<file path="src/rtl/vga_scan_driver.sv">
// VGA raster timing generator: scans the full raster, requests half-resolution game
// pixels from the renderer and registers colour, syncs and data-enable in alignment.
module vga_scan_driver #(
  parameter int unsigned H_ACTIVE    = 640,
  parameter int unsigned H_FP        = 16,
  parameter int unsigned H_SYNC      = 96,
  parameter int unsigned H_BP        = 48,
  parameter int unsigned V_ACTIVE    = 480,
  parameter int unsigned V_FP        = 10,
  parameter int unsigned V_SYNC      = 2,
  parameter int unsigned V_BP        = 33,
  parameter int unsigned PIX_SHIFT   = 1,
  parameter bit          SYNC_ACTIVE = 1'b0
) (
  input  logic        clk,
  input  logic        rst_n,
  input  logic        pix_ce,
  input  logic [15:0] pixel_rgb,
  output logic [8:0]  pixel_x,
  output logic [8:0]  pixel_y,
  output logic [15:0] vga_rgb,
  output logic        vga_hs,
  output logic        vga_vs,
  output logic        vga_de,
  output logic        frame_tick
);

  localparam int unsigned CNT_W   = 10;
  localparam int unsigned CRD_W   = 9;
  localparam int unsigned RGB_W   = 16;
  localparam int unsigned H_TOTAL = H_ACTIVE + H_FP + H_SYNC + H_BP;
  localparam int unsigned V_TOTAL = V_ACTIVE + V_FP + V_SYNC + V_BP;

  localparam logic [CNT_W-1:0] H_ACT    = CNT_W'(H_ACTIVE);
  localparam logic [CNT_W-1:0] H_LAST   = CNT_W'(H_TOTAL - 1);
  localparam logic [CNT_W-1:0] HS_START = CNT_W'(H_ACTIVE + H_FP);
  localparam logic [CNT_W-1:0] HS_END   = CNT_W'(H_ACTIVE + H_FP + H_SYNC);
  localparam logic [CNT_W-1:0] V_ACT    = CNT_W'(V_ACTIVE);
  localparam logic [CNT_W-1:0] V_LAST   = CNT_W'(V_TOTAL - 1);
  localparam logic [CNT_W-1:0] V_TICK   = CNT_W'(V_ACTIVE - 1);
  localparam logic [CNT_W-1:0] VS_START = CNT_W'(V_ACTIVE + V_FP);
  localparam logic [CNT_W-1:0] VS_END   = CNT_W'(V_ACTIVE + V_FP + V_SYNC);

  logic [CNT_W-1:0] h_cnt_q, h_cnt_d;
  logic [CNT_W-1:0] v_cnt_q, v_cnt_d;
  logic [RGB_W-1:0] vga_rgb_q;
  logic             vga_hs_q, vga_vs_q, vga_de_q, frame_tick_q;
  logic             active_c, hs_on_c, vs_on_c, tick_c;

  // Raster position decode from the current (pre-increment) counters
  always_comb begin
    active_c = (h_cnt_q < H_ACT) && (v_cnt_q < V_ACT);
    hs_on_c  = (h_cnt_q >= HS_START) && (h_cnt_q < HS_END);
    vs_on_c  = (v_cnt_q >= VS_START) && (v_cnt_q < VS_END);
    tick_c   = pix_ce && (h_cnt_q == H_LAST) && (v_cnt_q == V_TICK);
  end

  assign pixel_x = active_c ? CRD_W'(h_cnt_q >> PIX_SHIFT) : '0;
  assign pixel_y = active_c ? CRD_W'(v_cnt_q >> PIX_SHIFT) : '0;

  // Counter advance, one raster pixel per enable
  always_comb begin
    h_cnt_d = h_cnt_q;
    v_cnt_d = v_cnt_q;
    if (pix_ce) begin
      if (h_cnt_q == H_LAST) begin
        h_cnt_d = '0;
        v_cnt_d = (v_cnt_q == V_LAST) ? '0 : v_cnt_q + CNT_W'(1);
      end else begin
        h_cnt_d = h_cnt_q + CNT_W'(1);
      end
    end
  end

  always_ff @(posedge clk or negedge rst_n) begin
    if (!rst_n) begin
      h_cnt_q      <= '0;
      v_cnt_q      <= '0;
      vga_rgb_q    <= '0;
      vga_de_q     <= 1'b0;
      vga_hs_q     <= ~SYNC_ACTIVE;
      vga_vs_q     <= ~SYNC_ACTIVE;
      frame_tick_q <= 1'b0;
    end else begin
      h_cnt_q      <= h_cnt_d;
      v_cnt_q      <= v_cnt_d;
      frame_tick_q <= tick_c;
      if (pix_ce) begin
        vga_rgb_q <= active_c ? pixel_rgb : '0;
        vga_de_q  <= active_c;
        vga_hs_q  <= hs_on_c ? SYNC_ACTIVE : ~SYNC_ACTIVE;
        vga_vs_q  <= vs_on_c ? SYNC_ACTIVE : ~SYNC_ACTIVE;
      end
    end
  end

  assign vga_rgb    = vga_rgb_q;
  assign vga_hs     = vga_hs_q;
  assign vga_vs     = vga_vs_q;
  assign vga_de     = vga_de_q;
  assign frame_tick = frame_tick_q;

endmodule

</file>
<file path="config.mk">
export PLATFORM = ihp-sg13g2
export DESIGN_NAME = vga_scan_driver
export DESIGN_NICKNAME = d
export VERILOG_FILES = /design/src/rtl/vga_scan_driver.sv
export SDC_FILE = /design/constraint.sdc
export NUM_CORES = 1
export LEC_CHECK = 0
export ABC_AREA = 0
export BUFFER_PORTS_ARGS = -buffer_cell sg13g2_buf_2
export CAP_MARGIN = 20
export CORE_MARGIN = 20
export CORE_UTILIZATION = 57
export DETAILED_ROUTE_END_ITERATION = 12
export GPL_ROUTABILITY_DRIVEN = 0
export PLACE_DENSITY = 0.95
export SLEW_MARGIN = 5
export SYNTH_ARGS = -nofsm -noshare
export SYNTH_HDL_FRONTEND = slang
export SYNTH_SLANG_ARGS = --single-unit
</file>
<file path="constraint.sdc">
create_clock -name clk -period 3.48 [get_ports clk]
set_input_delay 0.522 -clock clk [delete_from_list [all_inputs] [get_ports clk]]
set_output_delay 0.522 -clock clk [all_outputs]
set_load 0.005 [all_outputs]
</file>
==> results of run 1 <==
==> layer usage <==
metal / vias up / routed length, um / global-route usage, %
Metal4: 2 / 302 / 0
Metal1: 883 / - / -
Metal2: 704 / 3770 / 18.8
Metal5: - / 32 / 0
Metal3: 58 / 2780 / 9.70
==> cell families after synthesis <==
family / synth area share (%)
xor+xnor: 5.27
compound gates: 7.30
buf+inv: 5.07
simple gates: 24.9
other cells: 0.203
mux: 2.53
flops: 54.7
==> report_power, final <==
group | total (W) | internal, W | switching [W]
logic | 0.000137 | 0.0000745 | 0.0000628
clock network | 0.000187 | 0.0000947 | 0.0000923
registers | 0.000724 | 0.000686 | 0.0000380
total | 0.00105 | 0.000855 | 0.000193
==> registers in the layout (all words and copies together), names as in the netlist <==
signal,flops
frame_tick,1
vga_rgb,16
h_cnt_q,10
vga_de,1
vga_hs,1
v_cnt_q,10
vga_vs,1
==> worst max path at each step <==
stage / end / slack, ps / cells after the start
final: pixel_x[2] / 1490 / 6
after global routing: pixel_x[2] / 1310 / 6
after CTS: pixel_x[2] / 1480 / 6
after detailed placement: pixel_x[2] / 1720 / 6
after global placement: pixel_y[1] / 1770 / 6
after floorplan: v_cnt_q[8]$_DFFE_PN0P_ / 2040 / 4
==> tightest hold or removal path, cell delays in order (launching register included) <==
cell      delay (ps)
dfrbpq_1         180
inv_1             30
o21ai_1           40
==> through the flow <==
| stage | util (%) | setup WS [ps] | hold slack (ps) |
|---|---|---|---|
| 2_1_floorplan | - | 2040 | 277 |
| 3_3_place_gp | 69.3 | 1770 | 279 |
| 3_5_place_dp | 69.3 | 1720 | 282 |
| 4_1_cts | 71.5 | 1480 | 293 |
| 5_1_grt | 71.5 | 1310 | 312 |
| 6_report | 71.5 | 1490 | 290 |
==> cell type report <==
class | count | area [sq um] | area share, %
Multi-Input combinational cell | 137 | 1430 | 33.7
Timing Repair Buffer | 71 | 615 | 14.5
Inverter | 20 | 109 | 2.56
Clock buffer | 9 | 131 | 3.07
Tie cell | 1 | 7.26 | 0.171
Sequential cell | 40 | 1960 | 46.1
==> cell usage after synthesis, drive strengths merged, types with 3 or more instances <==
library cell | n | area [sq um]
nor4 | 4 | 54.4
mux2 | 5 | 90.7
nor2 | 6 | 43.5
nand3 | 24 | 218
and4 | 3 | 43.5
nand4 | 5 | 54.4
o21ai | 19 | 172
nor3 | 5 | 45.4
a21oi | 4 | 36.3
and2 | 22 | 200
dfrbpq | 40 | 1960
inv | 20 | 109
and3 | 6 | 76.2
buf | 10 | 72.6
a21o | 3 | 38.1
xnor2 | 11 | 160
nand2 | 8 | 58.1
==> metrics.cfg, run 1 <==
[status]
outcome=finished, final reports clean

[global_route]
grt_pass1_vias=1609
gr-usage-all-layers_pct=6.83
grt_max_degree=9
grt-ovfl-total=0
grt_antenna_before_repair=0
grt_pass1_wl_um=10700

[synth]
ys_warn_count=1
synth_area_per_cell_sq_um=17.2
synthDistinctLibCells=27
synth-seq-cells=40
synth_flop_cell=dfrbpq_1
syn_inst=208
seq_area_frac_synth_pct=54.7
syn_area_sq_um=3580
syn_nets=227

[placed_design]
dpl-instance-area_sq_um=4120
io_buffers=55
dp_hpwl_um=5560
placedCellCount=269

[worst_setup_path]
required_ps=2960
cp.arrival_ps=1460
critPathSlowestCell=a221oi_1
rr_startpoint=v_cnt_q[7]$_DFFE_PN0P_
cp_common_cell=buf_1
path_buf_inv=3
end_kind=output port
cp_max_fo=8
crit_family=buffers and inverters
rr_endpoint=vga_rgb[14]$_DFFE_PN0P_
crit_type=reg -> out
crit_start=v_cnt_q[7]$_DFFE_PN0P_
max_stage_delay_ps=320
crit_chain=and3_1, a221oi_1, buf_1, buf_1, and2_1, buf_2
rr_worst_depth=8
worstSetupStartpointType=register
reg2reg_slack_ps=1760

[clock_network]
cts_tree=done
clk_pin_slew_ps=40
clk_latency_ps=210
ctsHtreeMaxLevel=3
cts_setup_buffers=0
cts_resized=0
cts_root_buffer=buf_4
holdBufCountCts=0
cts.sinks=40
cts-buffers-inserted=9
clock_path_buffers=2

[floorplanning]
tapCellCount=0
dieArea_sq_um=14200
row_count=20
die_y_um=119
io_pins=57
start_util_pct=60.2
die_w_um=119
core_sq_um=5950

[detailed_routing]
vias=1647
firstDrtPassIters=4
wire_per_inst_um=24.8
via_per_inst=5.92
first_iter_violations=92
wl_um=6880
drtAntennaViolNets=0
post-route-drc-count=0

[min_path]
hold_start=vga_rgb[2]$_DFFE_PN0P_
holdCritPathClass=reg -> reg
whs_endpoint=vga_rgb[2]$_DFFE_PN0P_
holdPathStages=2

[cells_and_area]
final_cell_mix=buf_2, dfrbpq_1, nand3_1, and2_1, inv_1
syn_to_final_growth_pct=18.8
final_cells=278
num_antenna_cells=0
nFillCells=275
drive_above_1_share_pct=23.4
final_common_cell=buf_2
final_area_sq_um=4250
layout.nets=299

[timing]
finalCritPeriodShare_pct=57.1
setup_viol=0
drv_fanout=0
fin_setup_tns_ps=0
final-max-slew-violation-count=0
rsz0062_at_grt=no
relSlewSlack_pct=86.7
worst_pin_slew_ps=333
hold_viol_final=0
fin_skew_ps=5.00
finalCriticalPeriod_ps=1990
max_clock_freq_mhz=504

[power]
leakagePower_nw=132
power.density_nw_per_um2=247
ir_worst_vdd_uv=2820
power.total_w=0.00105

[run]
cap_viol_max_count=0

(Power assumes the default switching activity.)
==> run 2: changes to the inputs <==
--- a/config.mk
+++ b/config.mk
@@ -9,10 +9,10 @@
 export BUFFER_PORTS_ARGS = -buffer_cell sg13g2_buf_2
 export CAP_MARGIN = 20
 export CORE_MARGIN = 20
-export CORE_UTILIZATION = 57
+export CORE_UTILIZATION = 53
 export DETAILED_ROUTE_END_ITERATION = 12
 export GPL_ROUTABILITY_DRIVEN = 0
-export PLACE_DENSITY = 0.95
+export PLACE_DENSITY = 0.89
 export SLEW_MARGIN = 5
 export SYNTH_ARGS = -nofsm -noshare
 export SYNTH_HDL_FRONTEND = slang
==> constraint.sdc (replaced) <==
create_clock -name clk -period 2.1 [get_ports clk]
set_input_delay 0.315 -clock clk [delete_from_list [all_inputs] [get_ports clk]]
set_output_delay 0.315 -clock clk [all_outputs]
set_load 0.005 [all_outputs]
==> run 2 against run 1 <==
Worst setup slack lost 1100 ps. Via count grew 1.5%. Combinational power grew 60%. Sequential power grew 66%. Flip-flop and latch count is the same. Non-clock buffer count grew 1. Count of clock-buffer cells in the layout is the same.
==> metrics.cfg, run 2 (synthesis gave the netlist of run 1 again) <==
[timing]
fin_setup_tns_ps=0  ; unchanged
max_clock_freq_mhz=593
setup_viol=0  ; unchanged
finalCriticalPeriod_ps=1690
drv_fanout=0  ; unchanged
final-max-slew-violation-count=0  ; unchanged
hold_viol_final=0  ; unchanged
rsz0062_at_grt=no
relSlewSlack_pct=85.2  ; -1.5 points
worst_pin_slew_ps=372  ; +38.6 ps
fin_skew_ps=5.66  ; +0.659 ps
finalCritPeriodShare_pct=80.2

[floorplanning]
dieArea_sq_um=14900  ; +5.0%
io_pins=57  ; unchanged
tapCellCount=0  ; unchanged
row_count=21  ; +5.0%
start_util_pct=55.3  ; -4.9 points
die_w_um=122  ; +2.5%
die_y_um=122  ; +2.5%
core_sq_um=6480  ; +8.8%

[detailed_routing]
first_iter_violations=89  ; -3.3%
wl_um=6800  ; -1.1%
drtAntennaViolNets=0  ; unchanged
post-route-drc-count=0  ; unchanged
wire_per_inst_um=24.4  ; -1.5%
firstDrtPassIters=4  ; unchanged
via_per_inst=5.99  ; +1.2%
vias=1672  ; +1.5%

[clock_network]
cts.sinks=40  ; unchanged
cts_tree=done
cts-buffers-inserted=9  ; unchanged
clk_pin_slew_ps=40  ; about the same
clk_latency_ps=220  ; about the same
ctsHtreeMaxLevel=3  ; unchanged
cts_root_buffer=buf_4
cts_resized=0  ; unchanged
cts_setup_buffers=0  ; unchanged
holdBufCountCts=0  ; unchanged
clock_path_buffers=2  ; unchanged

[power]
ir_worst_vdd_uv=8050  ; +190%
power.density_nw_per_um2=408  ; +65%
power.total_w=0.00174  ; +66%
leakagePower_nw=163  ; +23%

[run]
cap_viol_max_count=0  ; unchanged

[cells_and_area]
final_cell_mix=buf_2, dfrbpq_1, nand3_1, and2_1, inv_1
nFillCells=325  ; +18%
syn_to_final_growth_pct=19.0
layout.nets=300  ; +0.33%
final_util_pct=65.8  ; -5.7 points
final_common_cell=buf_2
drive_above_1_share_pct=23.3  ; -0.084 points
largest_reg_flops=16  ; unchanged
num_antenna_cells=0  ; unchanged

[global_route]
gr-usage-all-layers_pct=6.33  ; -0.50 points
grt-ovfl-total=0  ; unchanged
grt_max_degree=9  ; unchanged
grt_pass1_wl_um=10300  ; -3.8%
grt_pass1_vias=1658  ; +3.0%
grt_antenna_before_repair=0  ; unchanged

[worst_setup_path]
cp_max_fo=8  ; unchanged
worstSetupStartpointType=register
cp.arrival_ps=1370  ; -90 ps
rr_worst_depth=7  ; -1
critPathCapture=pixel_y[5]
reg2reg_slack_ps=490  ; -1270 ps
crit_start=h_cnt_q[7]$_DFFE_PN0P_
rr_startpoint=h_cnt_q[7]$_DFFE_PN0P_
end_kind=output port
max_stage_delay_ps=320  ; about the same
crit_type=reg -> out
crit_chain=or2_1, a221oi_1, buf_1, and2_1, buf_2
rr_endpoint=vga_rgb[3]$_DFFE_PN0P_
required_ps=1780  ; -1180 ps
critPathSlowestCell=a221oi_1

[placed_design]
io_buffers=55  ; unchanged
dp_hpwl_um=5280  ; -5.0%

[min_path]
holdCritPathClass=in -> reg

[status]
outcome=finished, final reports clean

run 2: worst max-delay path, delay by kind of cell (launching register included):
family	cells	cell delay [ps]
compound gates	1	320
buf+inv	2	310
flops	1	240
simple gates	2	270
run 2: metrics by stage:
step	setup slack [ps]	instance area (sq um)	std cells	hold slack, ps
after global placement	646	4130	270	280
after detailed placement	577	4130	270	283
after floorplan	872	3580	208	277
after CTS	420	4260	279	247
after global routing	346	4260	279	246
final	415	4260	279	257
run 2: power by group:
part	total, W	internal [W]	switching (W)
logic	0.000219	0.000123	0.0000959
registers	0.00120	0.00114	0.0000633
clock network	0.000317	0.000157	0.000160
total	0.00174	0.00142	0.000320
run 2: worst min path at each step:
stage	startpoint	to	slack (ps)	cells after the start
floorplan	vga_rgb[0]$_DFFE_PN0P_	vga_rgb[0]$_DFFE_PN0P_	280	2
global route	pixel_rgb[13]	vga_rgb[13]$_DFFE_PN0P_	250	3
detailed placement	vga_rgb[5]$_DFFE_PN0P_	vga_rgb[5]$_DFFE_PN0P_	280	2
finish	pixel_rgb[13]	vga_rgb[13]$_DFFE_PN0P_	260	3
CTS	pixel_rgb[13]	vga_rgb[13]$_DFFE_PN0P_	250	3
global placement	vga_rgb[10]$_DFFE_PN0P_	vga_rgb[10]$_DFFE_PN0P_	280	2
run 2: area by class of cell:
| class | count | area (sq um) | share of cell area, % |
|---|---|---|---|
| Sequential cell | 40 | 1960 | 46.0 |
| Multi-Input combinational cell | 137 | 1430 | 33.6 |
| Timing Repair Buffer | 72 | 622 | 14.6 |
| Clock buffer | 9 | 131 | 3.07 |
| Inverter | 20 | 109 | 2.56 |
| Tie cell | 1 | 7.26 | 0.170 |
run 2: metal layers:
layer   part of all wire [%]  vias up  track usage (%)  routed length (um)
Metal4                   1.1        0                0                  75
Metal2                    54      766             16.6                3680
Metal3                    45       26             9.55                3050
Metal5                     0        -                0                   0
Metal1                     -      880                -                   -
==> run 3: changes to the inputs <==
==> constraint.sdc (replaced) <==
create_clock -name clk -period 1.8 [get_ports clk]
set_input_delay 0.27 -clock clk [delete_from_list [all_inputs] [get_ports clk]]
set_output_delay 0.27 -clock clk [all_outputs]
set_load 0.005 [all_outputs]
==> run 3 against run 2 <==
Die area unchanged. Final cell count increased by 0.36%. Worst setup slack worse by 230 ps. Clock power increased by 16%. Combinational power rose by 18%. First-iteration DRC count increased by 48%. Critical path type unchanged. Critical endpoint is now pixel_y[6]. Largest cell class unchanged.
==> metrics.cfg, run 3 (synthesis gave the netlist of run 1 again) <==
[detailed_routing]
drtAntennaViolNets=0  ; unchanged
via_per_inst=5.83  ; -2.7%
wire_per_inst_um=24.7  ; +1.1%
vias=1633  ; -2.3%
top_layer_used=Metal4
wl_metal3_um=2920  ; -4.2%
metal4_length_um=172  ; +130%
first_iter_violations=132  ; +48%
routedLengthmetal2_um=3810  ; +3.5%
post-route-drc-count=0  ; unchanged
wl_um=6900  ; +1.5%
firstDrtPassIters=4  ; unchanged

[min_path]
holdCritPathClass=in -> reg
hold_start=pixel_rgb[0]

[cells_and_area]
layout.nets=301  ; +0.33%
drive_above_1_share_pct=24.3  ; +0.99 points
syn_to_final_growth_pct=19.4
num_antenna_cells=0  ; unchanged
final_util_pct=66.0  ; +0.20 points
final_cell_mix=buf_2, dfrbpq_1, nand3_1, and2_1, inv_1
largest_reg_flops=16  ; unchanged
final_common_cell=buf_2
final_cells=280  ; +0.36%
nFillCells=326  ; +0.31%

[worst_setup_path]
required_ps=1530  ; -250 ps
crit_chain=and3_1, a221oi_1, buf_1, and2_1, buf_2
max_stage_delay_ps=350  ; +30 ps
crit_family=compound AO/OA/AOI/OAI gates
end_kind=output port
reg2reg_slack_ps=330  ; -160 ps
cp.arrival_ps=1350  ; -20 ps
critPathCapture=pixel_y[6]
rr_endpoint=vga_rgb[13]$_DFFE_PN0P_
crit_type=reg -> out
cp_max_fo=7  ; -1
worstSetupStartpointType=register
rr_startpoint=v_cnt_q[6]$_DFFE_PN0P_
crit_start=v_cnt_q[6]$_DFFE_PN0P_
rr_worst_depth=7  ; unchanged
path_buf_inv=2  ; unchanged
critPathSlowestCell=a221oi_1
worst-path-stages=5  ; unchanged

[timing]
finalCritPeriodShare_pct=89.7
fin_skew_ps=4.38  ; -1.28 ps
worst_pin_slew_ps=380  ; +7.99 ps
whs_ps=211  ; -45.3 ps
rsz0062_at_grt=no
hold_viol_final=0  ; unchanged
fin_setup_tns_ps=0  ; unchanged
drv_fanout=0  ; unchanged
setup_viol=0  ; unchanged
max_clock_freq_mhz=619
finalCriticalPeriod_ps=1620
final-max-slew-violation-count=0  ; unchanged
relSlewSlack_pct=84.9  ; -0.32 points

[floorplanning]
tapCellCount=0  ; unchanged
die_y_um=122  ; unchanged
start_util_pct=55.3  ; unchanged
core_sq_um=6480  ; unchanged
row_count=21  ; unchanged
dieArea_sq_um=14900  ; unchanged
io_pins=57  ; unchanged
die_w_um=122  ; unchanged

[clock_network]
clk_pin_slew_ps=40  ; about the same
holdBufCountCts=0  ; unchanged
cts-buffers-inserted=9  ; unchanged
cts_tree=done
cts_resized=0  ; unchanged
clk_latency_ps=220  ; about the same
cts_setup_buffers=0  ; unchanged
cts_root_buffer=buf_4
ctsHtreeMaxLevel=3  ; unchanged
cts.sinks=40  ; unchanged
clock_path_buffers=2  ; unchanged

[global_route]
grt-ovfl-total=0  ; unchanged
grt_pass1_vias=1655  ; -0.18%
grt_pass1_wl_um=10600  ; +3.2%
grt_antenna_before_repair=0  ; unchanged
gr-usage-all-layers_pct=6.60  ; +0.27 points
grt_max_degree=9  ; unchanged

[power]
power.density_nw_per_um2=474  ; +16%
leakagePower_nw=162  ; -0.80%
power.total_w=0.00202  ; +17%
ir_worst_vdd_uv=7650  ; -5.0%

[placed_design]
placedCellCount=271  ; +0.37%
io_buffers=55  ; unchanged
dp_hpwl_um=5320  ; +0.61%

[status]
outcome=finished, final reports clean

[run]
cap_viol_max_count=0  ; unchanged

run 3: cell count changes in the layout (fill, tap and decap cells not counted):
cell / before / now
buf_2: 55 / 58
buf_1: 17 / 15
run 3: layout make-up:
cell class	instances	area (sq um)	area share, %
sequential	40	1960	45.9
multi-input combinational	137	1430	33.5
timing repair buffer	73	635	14.9
clock buffer	9	131	3.06
inverter	20	109	2.55
tie	1	7.26	0.170
run 3: how the worst min path moves through the flow:
stage,to,cells past startpoint
5_1_grt,vga_rgb[7]$_DFFE_PN0P_,3
3_3_place_gp,vga_rgb[2]$_DFFE_PN0P_,2
3_5_place_dp,vga_rgb[7]$_DFFE_PN0P_,2
4_1_cts,vga_rgb[0]$_DFFE_PN0P_,3
6_report,vga_rgb[0]$_DFFE_PN0P_,3
2_1_floorplan,vga_rgb[0]$_DFFE_PN0P_,2
run 3: worst min-delay path, cell delays in order:
cell and delay, ps:
buf_2 60, nand3_1 40, o21ai_1 40
run 3: power by group:
group | switching (W) | total (W) | internal (W)
Combinational | 0.000114 | 0.000258 | 0.000144
Clock | 0.000185 | 0.000368 | 0.000183
Sequential | 0.0000718 | 0.00140 | 0.00133
run 3: metrics by stage:
step	setup WS [ps]	area (sq um)
5_1_grt	32.4	4270
3_3_place_gp	394	4140
6_report	185	4270
3_5_place_dp	347	4140
2_1_floorplan	617	3580
4_1_cts	177	4270
run 3: routing by layer:
| metal | GRT usage (%) | vias up |
|---|---|---|
| Metal4 | 0 | 0 |
| Metal1 | - | 880 |
| Metal5 | 0 | - |
| Metal3 | 9.53 | 28 |
| Metal2 | 17.9 | 725 |
